$ cat src/rtl/adder_result_fnd.sv
// adder_result_fnd: captures adder operands/result on a debounced button press and scans them onto a 4-digit common-anode FND.
// Optional debouncer enabled by defining ADDER_FND_DEBOUNCE_EN; otherwise the synchronized button feeds the edge detector directly.
module adder_result_fnd #(
  parameter int SCAN_DIV     = 100000,
  parameter int DEBOUNCE_CYC = 1000000
) (
  input  logic       clk,
  input  logic       reset,
  input  logic       btn_load,
  input  logic [1:0] opa,
  input  logic [1:0] opb,
  input  logic [2:0] sum_in,
  output logic [6:0] seg,
  output logic       dp,
  output logic [3:0] an,
  output logic       valid
);
  localparam int SW = $clog2(SCAN_DIV + 1);
  localparam logic [6:0] DASH  = 7'b0111111;
  localparam logic [6:0] BLANK = 7'b1111111;
  // Result 7 cannot come from a 2-bit adder, so it maps to dash.
  localparam logic [6:0] SEG_LUT [8] = '{7'b1000000, 7'b1111001, 7'b0100100, 7'b0110000,
                                         7'b0011001, 7'b0010010, 7'b0000010, DASH};

  logic s1_q, s2_q, lvl, prev_q, pulse_q;

  always_ff @(posedge clk) begin
    if (reset) begin
      s1_q    <= 1'b0;
      s2_q    <= 1'b0;
      prev_q  <= 1'b0;
      pulse_q <= 1'b0;
    end else begin
      s1_q    <= btn_load;
      s2_q    <= s1_q;
      prev_q  <= lvl;
      pulse_q <= lvl & ~prev_q;
    end
  end

`ifdef ADDER_FND_DEBOUNCE_EN
  localparam int DW = $clog2(DEBOUNCE_CYC + 1);
  logic [DW-1:0] deb_cnt_q, deb_cnt_d;
  logic          deb_q, deb_d, deb_done;

  always_comb begin
    deb_done  = deb_cnt_q == DW'(DEBOUNCE_CYC - 1);
    deb_cnt_d = (s2_q == deb_q || deb_done) ? '0 : deb_cnt_q + 1'b1;
    deb_d     = (s2_q != deb_q && deb_done) ? s2_q : deb_q;
  end

  always_ff @(posedge clk) begin
    if (reset) begin
      deb_cnt_q <= '0;
      deb_q     <= 1'b0;
    end else begin
      deb_cnt_q <= deb_cnt_d;
      deb_q     <= deb_d;
    end
  end

  assign lvl = deb_q;
`else
  logic unused_deb;
  assign unused_deb = ^DEBOUNCE_CYC;
  assign lvl        = s2_q;
`endif

  logic [1:0]    a_q, a_d, b_q, b_d, idx_q, idx_d;
  logic [2:0]    r_q, r_d, digit;
  logic          valid_q, valid_d, wrap, dp_q;
  logic [SW-1:0] scan_q, scan_d;
  logic [6:0]    seg_q, seg_d, pick;
  logic [3:0]    an_q, an_d;

  // Display is fed from next-state values so a capture on a slot switch shows in the new slot.
  always_comb begin
    a_d     = pulse_q ? opa : a_q;
    b_d     = pulse_q ? opb : b_q;
    r_d     = pulse_q ? sum_in : r_q;
    valid_d = valid_q | pulse_q;
    wrap    = scan_q == SW'(SCAN_DIV - 1);
    scan_d  = wrap ? '0 : scan_q + 1'b1;
    idx_d   = wrap ? idx_q + 1'b1 : idx_q;
    digit   = idx_d == 2'd0 ? r_d : idx_d == 2'd2 ? {1'b0, b_d} : {1'b0, a_d};
    pick    = idx_d == 2'd1 ? BLANK : !valid_d ? DASH : SEG_LUT[digit];
    seg_d   = wrap ? pick : seg_q;
    an_d    = wrap ? ~(4'b0001 << idx_d) : an_q;
  end

  always_ff @(posedge clk) begin
    if (reset) begin
      a_q     <= '0;
      b_q     <= '0;
      r_q     <= '0;
      valid_q <= 1'b0;
      scan_q  <= '0;
      idx_q   <= '0;
      seg_q   <= DASH;
      an_q    <= 4'b1110;
      dp_q    <= 1'b1;
    end else begin
      a_q     <= a_d;
      b_q     <= b_d;
      r_q     <= r_d;
      valid_q <= valid_d;
      scan_q  <= scan_d;
      idx_q   <= idx_d;
      seg_q   <= seg_d;
      an_q    <= an_d;
      dp_q    <= 1'b1;
    end
  end

  assign seg   = seg_q;
  assign an    = an_q;
  assign dp    = dp_q;
  assign valid = valid_q;
endmodule

$ cat config.mk
export PLATFORM = ihp-sg13g2
export DESIGN_NAME = adder_result_fnd
export DESIGN_NICKNAME = d
export VERILOG_FILES = /design/src/rtl/adder_result_fnd.sv
export SDC_FILE = /design/constraint.sdc
export NUM_CORES = 1
export LEC_CHECK = 0
export BUFFER_PORTS_ARGS = -buffer_cell sg13g2_buf_2
export CORE_MARGIN = 25
export CORE_UTILIZATION = 50
export DETAILED_ROUTE_END_ITERATION = 7
export GPL_ROUTABILITY_DRIVEN = 0
export PLACE_DENSITY = 0.74
export SLEW_MARGIN = 20
export SYNTH_ARGS = -nofsm -noshare
export SYNTH_HDL_FRONTEND = slang
export SYNTH_SLANG_ARGS = --single-unit
$ cat constraint.sdc
create_clock -name clk -period 1.9 [get_ports clk]
set_clock_uncertainty 0.1 [all_clocks]
set_input_delay 0.095 -clock clk [delete_from_list [all_inputs] [get_ports clk]]
set_output_delay 0.095 -clock clk [all_outputs]
set_load 0.02 [all_outputs]
# Word level (Yosys, flattened, before mapping)
# Memories as Yosys holds them, arrays and structs flattened.
# Cells that the tools add are included.
# classes
bitwise_logic	5
n_reduce_logical	2
add_sub_neg	2
mux	10
n_eq_ne	3
n_shift	1
order_cmp	1
# ops
op	count
7-bit 2-to-1 mux	4
17-bit by 1-bit adder with 17-bit output, second input constant	1
17-bit equality test, second input constant	1
2-bit 2-to-1 mux	4
3-bit 2-to-1 mux	2
4-bit greater-or-equal comparator, second input constant	1
3-bit NOT with 4-bit output	1
4-bit NOT	1
1-bit by 2-bit left shift with 4-bit output, first input constant	1
2-bit by 1-bit adder with 2-bit output, second input constant	1
2-bit by 1-bit equality test with 1-bit output, second input constant	1
2-bit equality test, second input constant	1
2-bit zero test	1
2-bit OR reduction	1
1-bit AND	1
1-bit NOT	1
1-bit bitwise OR	1
# totals
out_inout_bits	13
rom_bits	56
reg_bits	42
n_memories	1
word_cells	37
# memory_table
name	words	word_bits	rd	rd_clocked_by_memory_dff	write_ports	line_no	text
(no name shown)	8	7	1	0	0	86	pick = idx_d == 2'd1 ? BLANK : !valid_d ? DASH : SEG_LUT[digit];

# Depth between registers and ports, before layout
# depth
ltp_word	11
mapped_depth	9
mapped_depth_nobuf	7

# Worst setup path after synthesis
# No wires, ideal clock.
# synth_timing
path_kind	flip-flop to flip-flop
start	register scan_q[1]
end	register seg_q[5] (netlist: seg[5])
n_path_buf	2
t_arrival_ns	1.330
path_stages_with_launch	10
slack_ns	0.331
path_cell_list	dfrbpq_1 and4_1 and2_2 nand3_1 buf_4 buf_4 and2_1 nor4_2 a21oi_1 a221oi_1
# synth_between
elab_chain_cells	11
word_cells_on_any_way	13
# synth_rtl
item	line_no	text
start, declared	72	logic [SW-1:0] scan_q, scan_d;
start signal, assigned	107	scan_q <= scan_d;
17-bit equality test (*)	82	wrap = scan_q == SW'(SCAN_DIV - 1);
2-bit 2-to-1 mux	84	idx_d = wrap ? idx_q + 1'b1 : idx_q;
2-bit equality test	85	digit = idx_d == 2'd0 ? r_d : idx_d == 2'd2 ? {1'b0, b_d} : {1'b0, a_d};
2-bit 2-to-1 mux	85	
3-bit 2-to-1 mux	85	
3-bit NOT with 4-bit output (not written as such)	86	
memory read 8 x 7 bit	-	
7-bit 2-to-1 mux (not written as such) (2 in series)	86	
7-bit 2-to-1 mux (2 in series)	86	
end signal, assigned	109	seg_q <= seg_d;
end, declared	73	logic [6:0] seg_q, seg_d, pick;
# Every way passes the cells marked *; elsewhere a longest branch is shown, timed or not. The select of a mux whose other input is x is not followed.
# A chain may end at the register's enable or synchronous reset.

# Worst setup path after layout
# Same ends and word-level chain as after synthesis.

==> results.py <==
metrics = {
    "drt": {
        "wl_per_cell_um": 19.1,
        "num_vias": 1517,
        "vias_per_cell": 5.13,
        "drc": 0,
        "ant_nets": 0,
        "first_pass_iters": 4,
        "wl_um": 5660,
        "drtIter0Drc": 58,
    },
    "timing": {
        "max_freq_ghz": 0.567,
        "post-route-period-util_pct": 92.8,
        "hold_violations": 0,
        "worst_pin_slew_ns": 0.333,
        "drv_fanout": 0,
        "finalMaxSlewViolations": 0,
        "setup_violations": 0,
        "relSlewSlack_pct": 86.7,
        "period_minus_slack_ns": 1.76,
    },
    "worst_setup_path": {
        "crit_end": "seg[5]",
        "worstReg2RegStart": "scan_q[1]",
        "cpPeakStageDelay_ns": 0.27,
        "cp_num_buf_inv": 2,
        "worstPathRequired_ns": 1.89,
        "cp-startpoint": "scan_q[1]",
        "rr_endpoint": "seg[5]",
        "slowest_stage": "nor4_2",
        "critical_path_peak_fanout": 7,
        "critPathLaunchType": "register",
        "crit_path_end_kind": "register",
        "critPathArrivalTime_ns": 1.75,
        "worstPathCellList": "and4_1, and2_2, nand3_1, buf_4, buf_1, mux2_1, nor4_2, a21oi_1, a221oi_1",
        "reg2regPathDepth": 9,
        "cp.depth": 9,
        "regToRegSetupSlack_ns": 0.14,
        "crit_type": "register to register",
        "path_delay_family": "simple AND/OR/NAND/NOR gates",
    },
    "clock_network": {
        "cts_tree": "done",
        "clk_pin_slew_worst_paths_ns": 0.04,
        "cts_inserted_buffers": 9,
        "ctsResizeCount": 0,
        "clockBufferDepth": 2,
        "cts.sinks": 41,
        "cts-root-buf": "buf_4",
        "clk_latency_ns": 0.23,
        "h-tree-depth": 3,
    },
    "floorplan": {
        "die_w_um": 137,
        "num_rows": 22,
        "initial_utilization_pct": 52.5,
        "core_mm2": 0.00715,
        "die_area_mm2": 0.0187,
        "io_pins": 23,
        "n_tap_cell": 0,
        "die_y_um": 137,
    },
    "synth": {
        "yosys_warnings": 1,
        "ys.flop_type": "dfrbpq_1",
        "synth.avg_cell_area_um2": 17.5,
        "synth_top_area_share_pct": 53.6,
        "ys_seq_elements": 41,
        "yosysSeqAreaShare_pct": 53.6,
        "synth_cell_type_count": 29,
        "synth_top_area_cell": "dfrbpq_1",
        "synth.area.top_cells": "dfrbpq_1 54%, nor2_1 7.4%, mux2_1 4.4%",
        "synthCells": 214,
        "synth_area_mm2": 0.00375,
    },
    "global_routing": {
        "antenna_found_initial": 0,
        "grt_pass1_vias": 1611,
        "overflow": 0,
        "grt_use_total_pct": 4.41,
        "grt_pass1_wl_um": 8990,
        "grt_max_degree": 9,
    },
    "placement": {
        "dp_hpwl_um": 4430,
        "dp.cells": 276,
        "numPortBuffers": 21,
        "placed_area_mm2": 0.00422,
    },
    "finish": {
        "layout_common_cells": "42 x tiehi, 41 x dfrbpq_1, 38 x nor2_1",
        "mostFrequentLayoutCell": "tiehi",
        "area_growth_pct": 18.6,
        "n_fill_cell": 392,
        "num_antenna_cells": 0,
        "drive_above_1_share_pct": 12.2,
        "nets": 301,
        "final_area_mm2": 0.00445,
        "instances_no_fill": 296,
    },
    "pwr": {
        "ir_drop_v": 0.00342,
        "pwr_density_cell_mw_per_mm2": 358,
        "power_leakage_nw": 182,
    },
    "hold_path": {
        "hold_path.class": "input pin to register",
    },
    "job": {
        "maxCapViolCount": 0,
    },
    "run_status": {
        "status": "finished clean",
    },
}
-- kinds of logic (layout without fill, tap and decap cells) --
logic type,after synthesis,after routing,share of synthesized area (%)
compound gates,20,20,5.56
xor+xnor,19,19,7.35
buf+inv,20,61,3.87
flops,41,41,53.6
mux,9,9,4.35
other cells,1,42,0.194
simple gates,104,104,25.1
-- flip-flops by register name, summed over array words and instances (netlist names), 2 cells and up --
name / cells
scan_q: 17
seg: 6
an: 4
r_q: 3
a_q: 2
b_q: 2
idx_q: 2
-- layer usage --
layer	wire, µm	track usage, %	share of wire, %
Metal3	2490	7.37	44
Metal2	3140	10.6	55
Metal5	0	0	0
Metal4	28	0	0.50
-- worst min-delay path by stage --
stage | startpoint | endpoint | slack, ns | cells past startpoint
after floorplan | reset | prev_q | 0.05 | 1
after global placement | prev_q | pulse_q | 0.12 | 1
after detailed placement | prev_q | pulse_q | 0.13 | 1
after CTS | opa[1] | a_q[1] | 0.03 | 3
after global routing | sum_in[2] | r_q[2] | 0.05 | 3
final | opa[1] | a_q[1] | 0.03 | 3
-- area by class of cell --
type / instances / area (µm²) / share of cell area [%]
Clock buffer: 9 / 131 / 2.94
Clock inverter: 7 / 38.1 / 0.857
Inverter: 8 / 43.5 / 0.979
Multi-Input combinational cell: 152 / 1590 / 35.7
Sequential cell: 41 / 2010 / 45.2
Tie cell: 42 / 305 / 6.85
Timing Repair Buffer: 37 / 332 / 7.47
-- cell usage after synthesis, drive strengths merged, types with 8 or more instances --
cell type and number:
a21oi 8, mux2 9, dfrbpq 41, and2 8, inv 8, nor2b 11
nor2 38, buf 12, xor2 8, nand2 10, xnor2 11
-- power by group --
group / switching [W] / internal, W
Clock: 0.000195 / 0.000185
Sequential: 0.00000533 / 0.00115
Combinational: 0.0000317 / 0.0000225
Total: 0.000232 / 0.00136
-- per-stage QoR --
| step | power, W | setup slack (ns) | setup TNS, ns | hold slack [ns] | util, % |
|---|---|---|---|---|---|
| 6_report | 0.00159 | 0.137 | 0 | 0.0283 | 62.2 |
| 5_1_grt | 0.00164 | -0.0112 | -0.0112 | 0.0544 | 62.2 |
| 4_1_cts | 0.00160 | 0.0419 | 0 | 0.0341 | 61.9 |
| 3_5_place_dp | 0.00122 | 0.0621 | 0 | 0.132 | 59.1 |
| 3_3_place_gp | 0.00122 | 0.156 | 0 | 0.120 | 59.1 |
| 2_1_floorplan | 0.00121 | 0.331 | 0 | 0.0544 | - |
-- what timing repair did --
item / CTS / global route
setup buffers: 0 / 2
hold buffers: 2 / 0
endpoints found under the hold margin: 2 / 0
setup endpoints to repair: 0 / 5
-- tightest hold or removal path, delay by kind of cell --
family          cells  cell delay, ns
compound gates      1            0.12
buf+inv             1            0.06
simple gates        1            0.05
No activity file was read; power rests on OpenSTA's default activity.
